<file path="src/rtl/scoreboard_pkg.sv">
// Shared constants for the scoreboard renderer: 3x5 digit font, converter FSM states
// and the per-player pixel-locator record passed between the two pixel stages.
package scoreboard_pkg;

  localparam int GLYPH_W = 3;
  localparam int GLYPH_H = 5;

  // Row-major 3x5 glyphs, bit 14 is the top-left cell; entry 0 sits in the LSBs.
  localparam logic [9:0][14:0] GLYPH_ROM = {
    15'b111_101_111_001_111,  // 9
    15'b111_101_111_101_111,  // 8
    15'b111_001_001_001_001,  // 7
    15'b111_100_111_101_111,  // 6
    15'b111_100_111_001_111,  // 5
    15'b101_101_111_001_001,  // 4
    15'b111_001_111_001_111,  // 3
    15'b111_001_111_100_111,  // 2
    15'b010_110_010_010_111,  // 1
    15'b111_101_101_101_111   // 0
  };

  typedef enum logic [1:0] {IDLE, LOAD, SHIFT, STORE} state_t;

  typedef struct packed {
    logic       hit;
    logic [1:0] dig;
    logic [2:0] row;
    logic [1:0] col;
  } pix_t;

endpackage

</file>
<file path="src/rtl/bin2bcd_seq.sv">
// One-bit-per-cycle double-dabble converter with start/done handshake; values above
// 10^DIGITS-1 read back as all nines.
module bin2bcd_seq #(
  parameter int SCORE_W = 7,
  parameter int DIGITS  = 2
) (
  input  logic                  clk,
  input  logic                  rst,
  input  logic                  start_i,
  input  logic [SCORE_W-1:0]    bin_i,
  output logic                  done_o,
  output logic [4*DIGITS-1:0]   bcd_o
);
  localparam int BW   = 4 * DIGITS;
  localparam int CW   = $clog2(SCORE_W + 1);
  localparam int MAXV = 10**DIGITS - 1;

  logic [CW-1:0]      cnt_q, cnt_d;
  logic [SCORE_W-1:0] bin_q, bin_d;
  logic [BW-1:0]      bcd_q, bcd_d;
  logic               sat_q, sat_d;

  function automatic logic [BW-1:0] add3(input logic [BW-1:0] b);
    logic [BW-1:0] r;
    r = b;
    for (int k = 0; k < DIGITS; k++)
      if (r[4*k +: 4] >= 4'd5) r[4*k +: 4] = r[4*k +: 4] + 4'd3;
    return r;
  endfunction

  always_comb begin
    cnt_d = cnt_q;
    bin_d = bin_q;
    bcd_d = bcd_q;
    sat_d = sat_q;
    if (start_i) begin
      cnt_d = CW'(SCORE_W);
      bin_d = bin_i;
      bcd_d = '0;
      sat_d = (32'(bin_i) > 32'(MAXV));
    end else if (cnt_q != '0) begin
      {bcd_d, bin_d} = {add3(bcd_q), bin_q} << 1;
      cnt_d = cnt_q - CW'(1);
    end
  end

  always_ff @(posedge clk) begin
    if (rst) cnt_q <= '0;
    else     cnt_q <= cnt_d;
  end

  always_ff @(posedge clk) begin
    bin_q <= bin_d;
    bcd_q <= bcd_d;
    sat_q <= sat_d;
  end

  assign done_o = (cnt_q == CW'(1)) && !start_i;
  assign bcd_o  = sat_q ? {DIGITS{4'd9}} : bcd_q;

endmodule

</file>
<file path="src/rtl/scoreboard_render.sv">
// Multi-player BCD score renderer with a 2-cycle pixel pipeline.
// Optional score-change flashing is enabled by defining SCOREBOARD_FLASH_EN.
module scoreboard_render
  import scoreboard_pkg::*;
#(
  parameter int                         NUM_PLAYERS  = 2,
  parameter int                         DIGITS       = 2,
  parameter int                         SCORE_W      = 7,
  parameter int                         SCALE_LOG2   = 1,
  parameter int                         X0           = 40,
  parameter int                         Y0           = 4,
  parameter int                         PLAYER_PITCH = 60,
  parameter logic [3*NUM_PLAYERS-1:0]   PLAYER_COLOR = {3'b010, 3'b100},
  parameter logic [2:0]                 FLASH_COLOR  = 3'b111,
  parameter int                         FLASH_FRAMES = 32
) (
  input  logic                          VGA_CLK,
  input  logic                          reset,
  input  logic [7:0]                    xvga,
  input  logic [6:0]                    yvga,
  input  logic [NUM_PLAYERS*SCORE_W-1:0] score,
  output logic [NUM_PLAYERS-1:0]        display,
  output logic [3*NUM_PLAYERS-1:0]      color,
  output logic                          busy
);
  localparam int CELL = 1 << SCALE_LOG2;
  localparam int PW   = (NUM_PLAYERS > 1) ? $clog2(NUM_PLAYERS) : 1;

  logic [6:0]          yvga_prev_q;
  logic                frame_start;
  state_t              state_q, state_d;
  logic [PW-1:0]       p_q, p_d;
  logic [SCORE_W-1:0]  snap_q [NUM_PLAYERS];
  logic [4*DIGITS-1:0] bcd_q  [NUM_PLAYERS];
  logic                eng_done;
  logic [4*DIGITS-1:0] eng_bcd;
  logic [NUM_PLAYERS-1:0]   flashing;
  pix_t                     pix_p1 [NUM_PLAYERS];
  logic [NUM_PLAYERS-1:0]   disp_d;
  logic [3*NUM_PLAYERS-1:0] color_d;

  assign frame_start = (yvga_prev_q != 7'd0) && (yvga == 7'd0);

  always_comb begin
    state_d = state_q;
    p_d     = p_q;
    case (state_q)
      IDLE:  ;
      LOAD:  state_d = SHIFT;
      SHIFT: if (eng_done) state_d = STORE;
      STORE: begin
        if (p_q == PW'(NUM_PLAYERS - 1)) state_d = IDLE;
        else begin
          state_d = LOAD;
          p_d     = p_q + PW'(1);
        end
      end
      default: state_d = IDLE;
    endcase
    // A new frame always restarts from player 0 with the fresh snapshot.
    if (frame_start) begin
      state_d = LOAD;
      p_d     = '0;
    end
  end

  assign busy = (state_q != IDLE);

  always_ff @(posedge VGA_CLK) begin
    if (reset) begin
      yvga_prev_q <= '0;
      state_q     <= IDLE;
      p_q         <= '0;
      for (int p = 0; p < NUM_PLAYERS; p++) begin
        snap_q[p] <= '0;
        bcd_q[p]  <= '0;
      end
    end else begin
      yvga_prev_q <= yvga;
      state_q     <= state_d;
      p_q         <= p_d;
      if (frame_start)
        for (int p = 0; p < NUM_PLAYERS; p++) snap_q[p] <= score[p*SCORE_W +: SCORE_W];
      if (state_q == STORE) bcd_q[p_q] <= eng_bcd;
    end
  end

  bin2bcd_seq #(.SCORE_W(SCORE_W), .DIGITS(DIGITS)) u_bcd (
    .clk     (VGA_CLK),
    .rst     (reset),
    .start_i (state_q == LOAD),
    .bin_i   (snap_q[p_q]),
    .done_o  (eng_done),
    .bcd_o   (eng_bcd)
  );

`ifdef SCOREBOARD_FLASH_EN
  localparam int FCW = $clog2(FLASH_FRAMES + 1);
  logic               frame_start_q;
  logic [SCORE_W-1:0] prev_q  [NUM_PLAYERS];
  logic [FCW-1:0]     flash_q [NUM_PLAYERS];

  // Runs one cycle behind frame start so snap_q already holds the new snapshot.
  always_ff @(posedge VGA_CLK) begin
    if (reset) begin
      frame_start_q <= 1'b0;
      for (int p = 0; p < NUM_PLAYERS; p++) begin
        prev_q[p]  <= '0;
        flash_q[p] <= '0;
      end
    end else begin
      frame_start_q <= frame_start;
      if (frame_start_q)
        for (int p = 0; p < NUM_PLAYERS; p++) begin
          prev_q[p] <= snap_q[p];
          if (snap_q[p] != prev_q[p]) flash_q[p] <= FCW'(FLASH_FRAMES);
          else if (flash_q[p] != '0)  flash_q[p] <= flash_q[p] - FCW'(1);
        end
    end
  end

  always_comb
    for (int p = 0; p < NUM_PLAYERS; p++)
      flashing[p] = (flash_q[p] != '0) && flash_q[p][2];
`else
  assign flashing = '0;
`endif

  function automatic pix_t locate(input int p, input int x, input int y);
    pix_t r;
    int   dx, dy;
    r  = '0;
    dy = y - Y0;
    for (int d = 0; d < DIGITS; d++) begin
      dx = x - (X0 + p*PLAYER_PITCH + d*4*CELL);
      if (dx >= 0 && dx < GLYPH_W*CELL && dy >= 0 && dy < GLYPH_H*CELL) begin
        r.hit = 1'b1;
        r.dig = 2'(d);
        r.row = 3'(dy >>> SCALE_LOG2);
        r.col = 2'(dx >>> SCALE_LOG2);
      end
    end
    return r;
  endfunction

  // Zero digits above the first nonzero one stay dark; the units digit always shows.
  function automatic logic glyph_lit(input logic [4*DIGITS-1:0] bcd, input pix_t px);
    logic [3:0]  nib;
    logic [14:0] bits;
    logic        lead_zero;
    lead_zero = 1'b1;
    nib       = '0;
    for (int d = 0; d < DIGITS; d++)
      if (d <= int'(px.dig)) begin
        nib = 4'(bcd >> (4*(DIGITS-1-d)));
        if (nib != 4'd0) lead_zero = 1'b0;
      end
    if (!px.hit || nib > 4'd9) return 1'b0;
    if (lead_zero && int'(px.dig) != DIGITS-1) return 1'b0;
    bits = GLYPH_ROM[nib] << (int'(px.row)*GLYPH_W + int'(px.col));
    return bits[14];
  endfunction

  // Stage 1: field/digit hit, glyph row/col and digit select
  always_ff @(posedge VGA_CLK)
    for (int p = 0; p < NUM_PLAYERS; p++) pix_p1[p] <= locate(p, int'(xvga), int'(yvga));

  // Stage 2: ROM bit, blanking and colour
  always_comb begin
    disp_d  = '0;
    color_d = '0;
    for (int p = 0; p < NUM_PLAYERS; p++) begin
      disp_d[p]        = glyph_lit(bcd_q[p], pix_p1[p]);
      color_d[3*p +: 3] = flashing[p] ? FLASH_COLOR : PLAYER_COLOR[3*p +: 3];
    end
  end

  always_ff @(posedge VGA_CLK) begin
    if (reset) begin
      display <= '0;
      color   <= '0;
    end else begin
      display <= disp_d;
      color   <= color_d;
    end
  end

endmodule

</file>
<file path="config.mk">
export PLATFORM = ihp-sg13g2
export DESIGN_NAME = scoreboard_render
export DESIGN_NICKNAME = d
export VERILOG_FILES = /design/src/rtl/scoreboard_pkg.sv /design/src/rtl/bin2bcd_seq.sv /design/src/rtl/scoreboard_render.sv
export SDC_FILE = /design/constraint.sdc
export NUM_CORES = 1
export LEC_CHECK = 0
export BUFFER_PORTS_ARGS = -buffer_cell sg13g2_buf_2
export CORE_MARGIN = 24
export CORE_UTILIZATION = 50
export CTS_BUF_LIST = sg13g2_buf_2
export CTS_CLUSTER_DIAMETER = 120
export DETAILED_ROUTE_END_ITERATION = 8
export PLACE_DENSITY = 0.75
export SLEW_MARGIN = 20
export SYNTH_ARGS = -nofsm -noshare
export SYNTH_HDL_FRONTEND = slang
export SYNTH_HIERARCHICAL = 1
export SYNTH_SLANG_ARGS = --single-unit
</file>
<file path="constraint.sdc">
create_clock -name VGA_CLK -period 1.3 [get_ports VGA_CLK]
set_clock_uncertainty 0.1 [all_clocks]
set_input_delay 0.13 -clock VGA_CLK [delete_from_list [all_inputs] [get_ports VGA_CLK]]
set_output_delay 0.13 -clock VGA_CLK [all_outputs]
set_load 0.01 [all_outputs]
</file>
Word-level counts from Yosys, hierarchy flattened

Memory sizes are Yosys's and may differ from the RTL's. A register that Yosys moved wholly into a read port is not among the register bits.
Index checks and enable logic that the tools add are counted.

Magnitude comparators: 19
Multiply operators: 2
Reductions and logical operators: 36
Bitwise gates (word level): 2
Mux-type cells: 56
Shift-type cells: 2
$add $sub $neg: 11
Eq/ne operators: 8

Operators with widths:

| kind                  | count |
|---|---|
| $mux W8               | 6 |
| $ge A9 B1 Y1 const B  | 4 |
| $lt A9 B4 Y1 const B  | 4 |
| $mux W1               | 35 |
| $mux W15              | 2 |
| $shl A15 B6 Y15       | 2 |
| $mux W7               | 4 |
| $reduce_bool A4 Y1    | 5 |
| $sub A8 B6 Y9 const B | 2 |
| $sub A8 B7 Y9 const B | 2 |
| $logic_and A1 B1 Y1   | 16 |
| $add A5 B2 Y6         | 2 |
| $mux W4               | 3 |
| $lt A4 B5 Y1 const B  | 2 |
| $mul A3 B2 Y5 const B | 2 |
| $mux W3               | 3 |
| $ge A4 B3 Y1 const B  | 2 |
| $ge A8 B1 Y1 const B  | 1 |
| $gt A4 B4 Y1 const B  | 2 |
| $lt A8 B5 Y1 const B  | 1 |
| $reduce_or A8 Y1      | 1 |
| $sub A7 B3 Y8 const B | 1 |
| $gt A7 B7 Y1 const B  | 1 |
| $logic_not A7 Y1      | 1 |
| other kinds (21)      | 32 |

Register bits after elaboration: 37
Word-level logic and storage cells: 151
Memory bits (read-only): 480
RAM bits: 46
Input port bits: 31
Memories kept: 5

Memories:

| name            | depth | width | rd ports | clocked after memory_dff | wr ports | RTL line                 | RTL |
|---|---|---|---|---|---|---|---|
| (no name shown) | 16    | 15    | 1        | 0                        | 0        | scoreboard_render.sv:160 | `bits = GLYPH_ROM[nib] << (int'(px.row)*GLYPH_W + int'(px.col));` |
| (no name shown) | 16    | 15    | 1        | 0                        | 0        | scoreboard_render.sv:160 |  |
| bcd_q           | 2     | 8     | 2        | 0                        | 2        | scoreboard_render.sv:34  | `logic [4*DIGITS-1:0] bcd_q [NUM_PLAYERS];` |
| pix_p1          | 2     | 8     | 2        | 0                        | 2        | scoreboard_render.sv:38  | `pix_t pix_p1 [NUM_PLAYERS];` |
| snap_q          | 2     | 7     | 1        | 1                        | 2        | scoreboard_render.sv:33  | `logic [SCORE_W-1:0] snap_q [NUM_PLAYERS];` |

Longest topological paths before layout

Gate-level depths: netlist of the first run.
An unclocked memory read counts as a cell.

Depth in word-level cells: 10
Mapped depth: 8

Cells and area by module

Netlist of the first run, hierarchy kept.

By module, submodules not included:

| module            | seq. area each (um^2) | times used | cells each | area an instance (um^2) |
|---|---|---|---|---|
| scoreboard_render | 2841.4                | 1          | 475        | 6910.7 |
| bin2bcd_seq       | 930.8                 | 1          | 106        | 1841.6 |

Least setup slack after synthesis of the first run

No wires, ideal clock.

Path type: flip-flop to flip-flop
Start point: memory pix_p1[0][13] (netlist bit)
End point: register display[1]
Data arrival time: 0.984 ns
Stages on the path, launching flop included: 8
Setup time: 0.138 ns
Path buffers: 1
Slack: 0.077 ns
Period minus slack after synthesis: 1.223 ns
Cells stage by stage: dfrbpq_1 mux2_1 buf_4 o21ai_1 a21o_1 nand4_1 a21o_1 a221oi_1

RTL lines:

| what                 | RTL line                 | RTL |
|---|---|---|
| from (decl)          | scoreboard_render.sv:38  |  |
| to (signal assigned) | scoreboard_render.sv:183 | `display <= disp_d;` |
| to (decl)            | scoreboard_render.sv:22  | `output logic [NUM_PLAYERS-1:0] display,` |

==> results of run 1 <==
## timing repair
item	in CTS	in global routing
hold endpoints to repair	35	1
setup endpoints to repair	2	16
gates resized for setup	6	32
pin swaps	0	21
cloned	0	0
hold buffers	28	1
setup buffers	0	11
## area by class of cell
cell class / count / area (sq um)
clock buffer: 17 / 154
multi-input combinational: 437 / 4390
clock inverter: 3 / 16.3
inverter: 18 / 103
tie: 81 / 588
sequential: 77 / 3780
timing repair buffer: 128 / 1400
fill: 889 / 6530
## routing by layer
metal   vias up  share of wire (%)
Metal2     1986                 56
Metal4        0                2.9
Metal5        -                  0
Metal3      120                 41
Metal1     2308                  -
## worst max-delay path, delay by kind of cell (launching register included)
| family | cells | cell delay, ps |
|---|---|---|
| AOI/OAI and AO/OA | 3 | 280 |
| DFF | 1 | 260 |
| muxes | 1 | 220 |
| buffers and inverters | 1 | 100 |
| and+or+nand+nor | 2 | 210 |
## cell usage after synthesis (2+ instances only)
cell type | n | area (sq um)
sg13g2_nand2_1 | 88 | 639
sg13g2_dfrbpq_1 | 77 | 3770
sg13g2_a21oi_1 | 59 | 535
sg13g2_o21ai_1 | 46 | 417
sg13g2_nor2b_1 | 36 | 327
sg13g2_nor2_1 | 26 | 189
sg13g2_buf_1 | 25 | 181
sg13g2_mux2_1 | 25 | 454
sg13g2_nand2b_1 | 19 | 172
sg13g2_inv_1 | 17 | 92.5
sg13g2_nand3_1 | 15 | 136
sg13g2_nor3_1 | 15 | 136
sg13g2_and2_1 | 13 | 118
sg13g2_or2_1 | 12 | 109
sg13g2_a22oi_1 | 10 | 108
sg13g2_a21o_1 | 9 | 114
sg13g2_a221oi_1 | 9 | 131
sg13g2_xnor2_1 | 9 | 131
sg13g2_xor2_1 | 9 | 131
sg13g2_buf_2 | 8 | 72.6
sg13g2_nand4_1 | 8 | 87.1
sg13g2_buf_4 | 7 | 102
sg13g2_buf_8 | 5 | 118
sg13g2_mux2_2 | 4 | 79.8
sg13g2_nand3b_1 | 4 | 50.8
sg13g2_nor4_1 | 4 | 43.5
sg13g2_or3_1 | 4 | 50.8
sg13g2_and3_1 | 3 | 38.1
sg13g2_nor2b_2 | 3 | 38.1
sg13g2_nand2b_2 | 2 | 29.0
sg13g2_tiehi | 2 | 14.5
## worst paths after layout
path           startpoint           end  slack [ps]  depth (start not counted)
min               yvga[3]  pix_p1[0][5]          60                          5
min reg2reg   u_bcd/sat_q   u_bcd/sat_q         210                          2
max          pix_p1[0][5]    display[0]          20                          7
max reg2reg  pix_p1[0][5]    display[0]          20                          7
## cell families after synthesis
logic type	count (synthesis)	synth area share, %
AOI/OAI and AO/OA	135	15.3
xor gates and xnor gates	18	2.99
buffers and inverters	64	7.11
DFF	77	43.1
muxes	29	6.09
other	3	0.249
and+or+nand+nor	255	25.2
## state kept, by name, indices dropped and copies added, names as in the netlist, named ones only
name,count
display,2
u_bcd/cnt_q,3
yvga_prev_q,7
u_bcd/bcd_q,8
color,1
bcd_q,16
p_q,1
u_bcd/bin_q,7
u_bcd/sat_q,1
state_q,2
snap_q,14
pix_p1,14
## stage by stage
step	total power (uW)	instances	area (sq um)	TNS [ps]	worst slack [ps]
3_5_place_dp	3860	701	9530	-56.6	-17.3
6_report	4640	761	10400	0	16.3
5_1_grt	4810	761	10400	-105	-49.3
2_1_floorplan	3740	659	9320	0	77.5
3_3_place_gp	3840	701	9530	0	26.9
4_1_cts	4650	749	10200	0	3.66
## power breakdown
group	internal, uW	switching [uW]
clock network	261	506
registers	3330	91.9
logic	231	218
==> metrics.log, run 1 <==
INFO  metric start_kind = flip-flop
INFO  metric layout_commonest_cell = sg13g2_nand2_1
INFO  metric status = finished, violations left
INFO  metric dominantRegCellSynth = sg13g2_dfrbpq_1
INFO  metric timing.max_cap.violations = 0
INFO  metric tightest_slew = 304 ps
INFO  metric drt_pass_1_iters = 4
INFO  metric grt.overflow.total = 0
INFO  metric grt_setup_unrepaired = true
INFO  metric slew_violations = 0
INFO  metric area_of_the_core = 0.0170 sq mm
INFO  metric report.final.hold_viol_count = 0
INFO  metric numCtsBuffers = 17
INFO  metric irDropWorstVdd = 6.26 mV
INFO  metric design.die.area = 0.0325 sq mm
INFO  metric fp-row-count = 34
INFO  metric gr-usage-metal4 = 0%
INFO  metric crit_arrival = 1380 ps
INFO  metric max_freq = 0.779 GHz
INFO  metric critical_path_class = flip-flop to flip-flop
INFO  metric yosys_warnings = 4
INFO  metric grt.total_usage = 6.43%
INFO  metric cts_htree_levels = 4
INFO  metric global_route.usage.metal2 = 17.3%
INFO  metric busiest_layer = Metal2
INFO  metric initial_utilization = 51.6%
INFO  metric route.antenna.remaining_nets = 0
INFO  metric power.leakage = 0.461 uW
INFO  metric pin_count = 40
INFO  metric power-per-cell-area = 445 mW/mm^2
INFO  metric layout_min_cycle_time = 1280 ps
INFO  metric syn_area_per_cell = 15.1 sq um
INFO  metric gp_routability_congestion = 0.533
INFO  metric grt_max_degree = 17
INFO  metric period_share = 98.7%
INFO  metric post_synth_inst_count = 581
INFO  metric clkTransAtPathRegs = 60 ps
INFO  metric worst-endpoint-required = 1400 ps
INFO  metric route.metal3.wl = 6500 microns
INFO  metric number_of_max_fanout_violations_in_the_final_report = 1
INFO  metric delay_contributed_by_the_slowest_stage_of_the_critical_path = 260 ps
INFO  metric die_h = 180 microns
INFO  metric worst-path-max-fanout = 7
INFO  metric number_of_global_route_vias_before_repair = 4324
INFO  metric yosys_register_bits = 77
INFO  metric drive_above_1_share = 13.1%
INFO  metric utilization = 61.5%
INFO  metric tap-cell-count = 0
INFO  metric vias = 4414
INFO  metric die_x = 180 microns
INFO  metric failed_checks = fanout limit
INFO  metric detail_route.wl_per_cell = 20.7 microns
INFO  metric drt_iter0_drc = 299
INFO  metric portBuffers = 34
INFO  metric cts-root-buf = sg13g2_buf_2
INFO  metric area_growth = 19.2%
INFO  metric drt-metal2-wl = 8840 microns
INFO  metric cts_num_sinks = 77
INFO  metric slowest_stage = sg13g2_dfrbpq_2
INFO  metric detail_route.wirelength = 15800 microns
INFO  metric place_hpwl = 11900 microns
INFO  metric grt_pass1_wl = 25300 microns
INFO  metric grt_antenna_before_repair = 0
INFO  metric clockBufferDepth = 2
INFO  metric maxSlewHeadroom = 87.9%
INFO  metric clkLatencyLatePin = 330 ps
INFO  metric layout_common_cells = sg13g2_nand2_1, sg13g2_tiehi, sg13g2_dfrbpq_1, sg13g2_buf_2, sg13g2_a21oi_1
INFO  metric synth_unique_cells = 39
INFO  metric whs = 60.9 ps
INFO  metric nets = 791
INFO  metric antennaDiodeCount = 0
INFO  metric post-route-drc-count = 0
INFO  metric drt-vias-per-instance = 5.80
INFO  metric synth_area = 0.00875 sq mm
INFO  metric crit_path_end_kind = flip-flop
INFO  metric grt_util_metal3 = 9.36%
INFO  metric final-setup-viol-count = 0
INFO  metric ys_seq_area_share = 43.1%
INFO  metric timing.critical_path.cells = mux2_2, nor2b_2, buf_2, a21o_1, nand4_1, o21ai_1, a221oi_1
INFO  metric metal4_wirelength = 451 microns
INFO  metric hold_path.class = input port to flip-flop
INFO  metric tritoncts_clock_tree = done
Note: power is estimated with default switching activity, not from simulation.
==> run 2: changes to the inputs <==
--- a/config.mk
+++ b/config.mk
@@ -6,14 +6,17 @@
 export NUM_CORES = 1
 export LEC_CHECK = 0
 export BUFFER_PORTS_ARGS = -buffer_cell sg13g2_buf_2
+export CAP_MARGIN = 15
 export CORE_MARGIN = 24
 export CORE_UTILIZATION = 50
 export CTS_BUF_LIST = sg13g2_buf_2
 export CTS_CLUSTER_DIAMETER = 120
 export DETAILED_ROUTE_END_ITERATION = 8
 export PLACE_DENSITY = 0.75
+export SETUP_SLACK_MARGIN = 0.3
 export SLEW_MARGIN = 20
 export SYNTH_ARGS = -nofsm -noshare
 export SYNTH_HDL_FRONTEND = slang
 export SYNTH_HIERARCHICAL = 1
 export SYNTH_SLANG_ARGS = --single-unit
+export TNS_END_PERCENT = 1
==> run 2 against run 1 <==
Net effect:
- the flow still finishes with violations (fanout limit)
- critical path depth down 1
- worst hold slack worse by 31 ps
- count of clock-buffer cells in the layout unchanged
- largest cell class unchanged
- total power up 0.32%
- highest routed layer unchanged
- sequential power about the same
- setup slack better by 22 ps
- first-iteration DRC count down 6.4%
- combinational power up 2%
- sequential share of layout area down 1.3 points
- wire length up 6.7%
- global-route usage up 0.23 points
- design area up 4.1%
==> metrics.log, run 2 (same netlist as run 1, synthesis figures left out) <==
INFO  metric place_hpwl = 11900 microns (+0.64%)
INFO  metric layout_min_cycle_time = 1260 ps (-22.0 ps)
INFO  metric cp_top_family = compound AO/OA/AOI/OAI gates
INFO  metric grt.overflow.total = 0 (unchanged)
INFO  metric vias = 4394 (-0.45%)
INFO  metric initial_utilization = 51.6% (unchanged)
INFO  metric die_x = 180 microns (unchanged)
INFO  metric drt_iter0_drc = 280 (-6.4%)
INFO  metric irDropWorstVdd = 4.92 mV (-21%)
INFO  metric number_of_global_route_vias_before_repair = 4410 (+2.0%)
INFO  metric area_growth = 24.1%
INFO  metric cts_htree_levels = 4 (unchanged)
INFO  metric die_h = 180 microns (unchanged)
INFO  metric cp.buffers_inverters = 0 (-1)
INFO  metric drt-vias-per-instance = 5.74 (-1.1%)
INFO  metric hold_path.class = input port to flip-flop
INFO  metric numCtsBuffers = 17 (unchanged)
INFO  metric antennaDiodeCount = 0 (unchanged)
INFO  metric final-setup-viol-count = 0 (unchanged)
INFO  metric grt.total_usage = 6.66% (+0.23 points)
INFO  metric min_delay_path_depth = 5 (unchanged)
INFO  metric timing.critical_path.cells = mux2_2, o21ai_1, a21o_1, nand4_1, a21o_1, a221oi_1
INFO  metric slowest_stage = sg13g2_dfrbpq_2
INFO  metric timing.max_cap.violations = 0 (unchanged)
INFO  metric cts_num_sinks = 77 (unchanged)
INFO  metric cp.depth = 6 (-1)
INFO  metric start_kind = flip-flop
INFO  metric cts-root-buf = sg13g2_buf_2
INFO  metric design.die.area = 0.0325 sq mm (unchanged)
INFO  metric layout_commonest_cell = sg13g2_tiehi
INFO  metric whs = 30.3 ps (-30.6 ps)
INFO  metric maxSlewHeadroom = 87.9% (about the same)
INFO  metric failed_checks = fanout limit
INFO  metric max_freq = 0.793 GHz (+1.7%)
INFO  metric clockBufferDepth = 2 (unchanged)
INFO  metric layout_common_cells = sg13g2_tiehi, sg13g2_nand2_1, sg13g2_dfrbpq_1, sg13g2_buf_2
INFO  metric tightest_slew = 304 ps (+0.537 ps)
INFO  metric portBuffers = 34 (unchanged)
INFO  metric timing.critical_path.mode_cell = sg13g2_a21o_1
INFO  metric grt_pass1_wl = 26300 microns (+4.1%)
INFO  metric fin_cells = 766 (+0.66%)
INFO  metric detail_route.wirelength = 16800 microns (+6.7%)
INFO  metric preCtsSetupSlack = -0.595 ps (+16.7 ps)
INFO  metric pin_count = 40 (unchanged)
INFO  metric reg2regPathDepth = 6 (-1)
INFO  metric largest_register_by_flop_count = bcd_q
INFO  metric number_of_max_fanout_violations_in_the_final_report = 1 (unchanged)
INFO  metric report.final.hold_viol_count = 0 (unchanged)
INFO  metric area_of_the_core = 0.0170 sq mm (unchanged)
INFO  metric drt_pass_1_iters = 4 (unchanged)
INFO  metric status = finished, violations left
INFO  metric worst-path-max-fanout = 4 (-3)
INFO  metric largest_reg_flops = 16 (unchanged)
INFO  metric power.leakage = 0.446 uW (-3.3%)
INFO  metric finalWorstSetupSlack = 38.3 ps (+22.0 ps)
INFO  metric place_inst = 702 (+0.14%)
INFO  metric worst-endpoint-required = 1390 ps (about the same)
INFO  metric route.antenna.remaining_nets = 0 (unchanged)
INFO  metric post-route-drc-count = 0 (unchanged)
INFO  metric period_share = 97.1% (-1.7 points)
INFO  metric clkLatencyLatePin = 330 ps (about the same)
INFO  metric fp-row-count = 34 (unchanged)
INFO  metric gp_routability_congestion = 0.554 (+3.8%)
INFO  metric layout_top_registers = bcd_q: 16 flops, pix_p1: 14 flops, snap_q: 14 flops
INFO  metric clkTransAtPathRegs = 70 ps (about the same)
INFO  metric detail_route.wl_per_cell = 22.0 microns (+6.0%)
INFO  metric crit_arrival = 1350 ps (-30 ps)
INFO  metric tritoncts_clock_tree = done
INFO  metric critical_path_class = flip-flop to flip-flop
INFO  metric delay_contributed_by_the_slowest_stage_of_the_critical_path = 220 ps (-40 ps)
INFO  metric grt_max_degree = 17 (unchanged)
INFO  metric grt_setup_unrepaired = true
INFO  metric power-per-cell-area = 428 mW/mm^2 (-3.6%)
INFO  metric grt_antenna_before_repair = 0 (unchanged)
INFO  metric utilization = 64.0% (+2.5 points)
INFO  metric crit_path_end_kind = flip-flop
INFO  metric slew_violations = 0 (unchanged)
INFO  metric drive_above_1_share = 21.1% (+8.0 points)
INFO  metric nets = 796 (+0.63%)
INFO  metric tap-cell-count = 0 (unchanged)
[run 2: changes by cell type in the layout (fill, tap and decap cells not counted), sizes merged]
cell         change
buf              +6
dlygate4sd3      -4
dlygate4sd2      +3
[run 2: per-layer routing]
metal,vias to the layer above,global-route usage [%],routed length (microns)
Metal1,2316,-,-
Metal2,1966,17.5,9390
Metal3,112,9.99,6850
Metal4,0,0.0405,604
Metal5,-,0,0
[run 2: per-stage QoR]
step | TNS (ps) | instance area [sq um] | total power [uW]
3_5_place_dp | -0.595 | 9540 | 3860
4_1_cts | 0 | 10300 | 4650
3_3_place_gp | 0 | 9540 | 3840
6_report | 0 | 10900 | 4650
2_1_floorplan | 0 | 9320 | 3740
5_1_grt | -89.9 | 10900 | 4830
[run 2: area by class of cell]
| class | count | area, sq um |
|---|---|---|
| fillers | 855 | 6100 |
| flip-flops and latches | 77 | 3800 |
| repair buffers | 133 | 1580 |
| inverters | 18 | 114 |
| tie cells | 81 | 588 |
| multi-input cells | 437 | 4610 |
| clock buffers | 17 | 154 |
| clock inverters | 3 | 16.3 |
[run 2: repair_timing]
| item | 4_1_cts | 5_1_grt |
|---|---|---|
| setup buffers | 11 | 5 |
| endpoints found under the hold margin | 38 | 0 |
| endpoints found under the setup margin | 42 | 65 |
| hold buffers | 28 | 0 |
| pin swaps | 16 | 49 |
| gates resized for setup | 16 | 96 |
[run 2: power by group]
part           total, uW  internal (uW)  switching, uW
Sequential          3430           3330           95.2
Clock                769            261            507
Combinational        458            233            225
[run 2: worst paths after layout]
check	startpoint	endpoint	slack, ps
setup / recovery	pix_p1[0][13]	display[1]	40
setup reg to reg	pix_p1[0][13]	display[1]	40
hold / removal	xvga[7]	pix_p1[0][13]	30
hold reg to reg	snap_q[1][0]	snap_q[1][0]	200
[run 2: worst register-to-register path, stage delays in order (launching register included)]
cell and delay (ps):
sg13g2_dfrbpq_2 220, sg13g2_mux2_2 210, sg13g2_o21ai_1 130, sg13g2_a21o_1 140
sg13g2_nand4_1 110, sg13g2_a21o_1 150, sg13g2_a221oi_1 80
==> run 3: changes to the inputs <==
--- a/config.mk
+++ b/config.mk
@@ -8,11 +8,12 @@
 export BUFFER_PORTS_ARGS = -buffer_cell sg13g2_buf_2
 export CAP_MARGIN = 15
 export CORE_MARGIN = 24
-export CORE_UTILIZATION = 50
+export CORE_UTILIZATION = 42
 export CTS_BUF_LIST = sg13g2_buf_2
 export CTS_CLUSTER_DIAMETER = 120
 export DETAILED_ROUTE_END_ITERATION = 8
-export PLACE_DENSITY = 0.75
+export PLACE_DENSITY = 0.65
+export RECOVER_POWER = 100
 export SETUP_SLACK_MARGIN = 0.3
 export SLEW_MARGIN = 20
 export SYNTH_ARGS = -nofsm -noshare
==> run 3 against run 2 <==
Net effect:
- the flow still finishes with violations (fanout limit)
- sequential cell count unchanged
- count of clock-buffer cells in the layout is 12 higher
- non-clock buffer count rose by 3
- highest routed layer unchanged
==> metrics.log, run 3 (same netlist as run 1, synthesis figures left out) <==
INFO  metric drt-vias-per-instance = 5.56 (-3.1%)
INFO  metric largest_register_by_flop_count = bcd_q
INFO  metric worst-endpoint-required = 1410 ps (+20 ps)
INFO  metric grt.total_usage = 5.95% (-0.71 points)
INFO  metric layout_commonest_cell = sg13g2_tiehi
INFO  metric utilization = 53.3% (-11 points)
INFO  metric tritoncts_clock_tree = done
INFO  metric antennaDiodeCount = 0 (unchanged)
INFO  metric cts_htree_levels = 4 (unchanged)
INFO  metric cts_hold_buf = 30 (+7.1%)
INFO  metric post-route-drc-count = 0 (unchanged)
INFO  metric design_power_total = 4870 uW (+4.6%)
INFO  metric place_hpwl = 12100 microns (+1.1%)
INFO  metric clockBufferDepth = 2 (unchanged)
INFO  metric hold_path.class = input port to flip-flop
INFO  metric clkTransAtPathRegs = 70 ps (about the same)
INFO  metric reg2reg_to = display[1]
INFO  metric grt_setup_unrepaired = true
INFO  metric numCtsBuffers = 17 (unchanged)
INFO  metric largest_reg_flops = 16 (unchanged)
INFO  metric layout_common_cells = sg13g2_tiehi, sg13g2_nand2_1, sg13g2_buf_2, sg13g2_dfrbpq_1, sg13g2_buf_1
INFO  metric worst_hold_endpoint = pix_p1[0][5]
INFO  metric route.antenna.remaining_nets = 0 (unchanged)
INFO  metric period_share = 96.8% (-0.28 points)
INFO  metric maxSlewHeadroom = 88.2% (+0.31 points)
INFO  metric irDropWorstVdd = 5.98 mV (+22%)
INFO  metric initial_utilization = 43.5% (-8.1 points)
INFO  metric reg2regPathDepth = 7 (+1)
INFO  metric number_of_max_fanout_violations_in_the_final_report = 1 (unchanged)
INFO  metric fp-row-count = 37 (+8.8%)
INFO  metric power.leakage = 0.631 uW (+42%)
INFO  metric layout_top_registers = bcd_q: 16 flops, pix_p1: 14 flops, snap_q: 14 flops
INFO  metric grt.overflow.total = 0 (unchanged)
INFO  metric detail_route.wl_per_cell = 21.0 microns (-4.6%)
INFO  metric crit_arrival = 1370 ps (+20 ps)
INFO  metric crit_path_end_kind = flip-flop
INFO  metric tap-cell-count = 0 (unchanged)
INFO  metric fin_cells = 781 (+2.0%)
INFO  metric critical_path_class = flip-flop to flip-flop
INFO  metric detail_route.wirelength = 16400 microns (-2.8%)
INFO  metric layout_min_cycle_time = 1260 ps (-3.63 ps)
INFO  metric slew_violations = 0 (unchanged)
INFO  metric worst_hold_startpoint = xvga[7]
INFO  metric number_of_global_route_vias_before_repair = 4405 (-0.11%)
INFO  metric drt_pass_1_iters = 4 (unchanged)
INFO  metric area_of_the_core = 0.0201 sq mm (+19%)
INFO  metric totalNegativeSetupSlack = 0 ps (unchanged)
INFO  metric die_x = 192 microns (+6.7%)
INFO  metric report.final.hold_viol_count = 0 (unchanged)
INFO  metric portBuffers = 34 (unchanged)
INFO  metric start_kind = flip-flop
INFO  metric failed_checks = fanout limit
INFO  metric timing.max_cap.violations = 0 (unchanged)
INFO  metric grt_antenna_before_repair = 0 (unchanged)
INFO  metric design.die.area = 0.0370 sq mm (+14%)
INFO  metric status = finished, violations left
INFO  metric area_growth = 22.6%
INFO  metric worst-path-max-fanout = 2 (-2)
INFO  metric max_freq = 0.795 GHz (+0.29%)
INFO  metric gp_routability_congestion = 0.532 (-4.0%)
INFO  metric tightest_slew = 296 ps (-7.88 ps)
INFO  metric place_inst = 703 (+0.14%)
INFO  metric grt_pass1_wl = 26000 microns (-1.2%)
INFO  metric pin_count = 40 (unchanged)
INFO  metric grt_max_degree = 17 (unchanged)
INFO  metric ff2ff_setup_slack = 40 ps (about the same)
INFO  metric final-setup-viol-count = 0 (unchanged)
INFO  metric clkLatencyLatePin = 330 ps (about the same)
INFO  metric power-per-cell-area = 454 mW/mm^2 (+5.9%)
INFO  metric drt_iter0_drc = 257 (-8.2%)
INFO  metric worst_r2r_startpoint = pix_p1[0][11]
INFO  metric die_h = 192 microns (+6.7%)
INFO  metric whs = 31.0 ps (+0.641 ps)
INFO  metric nets = 799 (+0.38%)
INFO  metric drive_above_1_share = 18.2% (-3.0 points)
INFO  metric cts_num_sinks = 77 (unchanged)
INFO  metric cts-root-buf = sg13g2_buf_2
INFO  metric vias = 4341 (-1.2%)
INFO  metric min_delay_path_depth = 5 (unchanged)
## run 3: worst max path at each step
stage / depth (start not counted) / to / slack (ps) / from
after floorplan: 7 / display[1] / 90 / pix_p1[0][11]
after global placement: 7 / display[0] / 30 / pix_p1[0][5]
after detailed placement: 6 / display[0] / -20 / pix_p1[0][1]
after CTS: 6 / display[0] / 70 / pix_p1[0][1]
after global routing: 8 / display[1] / -30 / pix_p1[0][13]
final: 7 / display[1] / 40 / pix_p1[0][11]
## run 3: stage by stage
stage	setup slack, ps	cell area, sq um
floorplan	88.7	9320
global placement	29.5	9580
detailed placement	-17.7	9580
CTS	67.6	10400
global route	-27.7	10700
finish	41.9	10700
## run 3: repair_timing
action,in CTS,in global routing
endpoints found under the hold margin,40,2
endpoints found under the setup margin,54,64
pin swaps,11,62
gates resized for setup,14,98
setup buffers,9,7
## run 3: final cells by class
type / instances / area (sq um)
Sequential cell: 77 / 3800
Clock inverter: 3 / 16.3
Tie cell: 81 / 588
Clock buffer: 29 / 263
Fill cell: 1181 / 9410
Timing Repair Buffer: 136 / 1430
Inverter: 18 / 98.0
Multi-Input combinational cell: 437 / 4540
## run 3: critical path, cell delays in order, from the launching register on
cell             delay (ps)
sg13g2_dfrbpq_2         210
sg13g2_xor2_1           150
sg13g2_buf_1            110
sg13g2_xnor2_1           80
sg13g2_or4_1            210
sg13g2_a221oi_1         120
sg13g2_a21o_1           130
sg13g2_a221oi_1          30
## run 3: metal layers
metal / track usage [%] / vias up / wire [microns]
Metal1: - / 2334 / -
Metal4: 0.0973 / 0 / 487
Metal2: 15.4 / 1897 / 9020
Metal5: 0 / - / 0
Metal3: 9.01 / 110 / 6880
## run 3: power by group
group | switching [uW] | internal, uW | total [uW]
Clock | 552 | 436 | 989
Sequential | 92.9 | 3330 | 3420
Combinational | 227 | 235 | 462
Total | 872 | 4000 | 4870
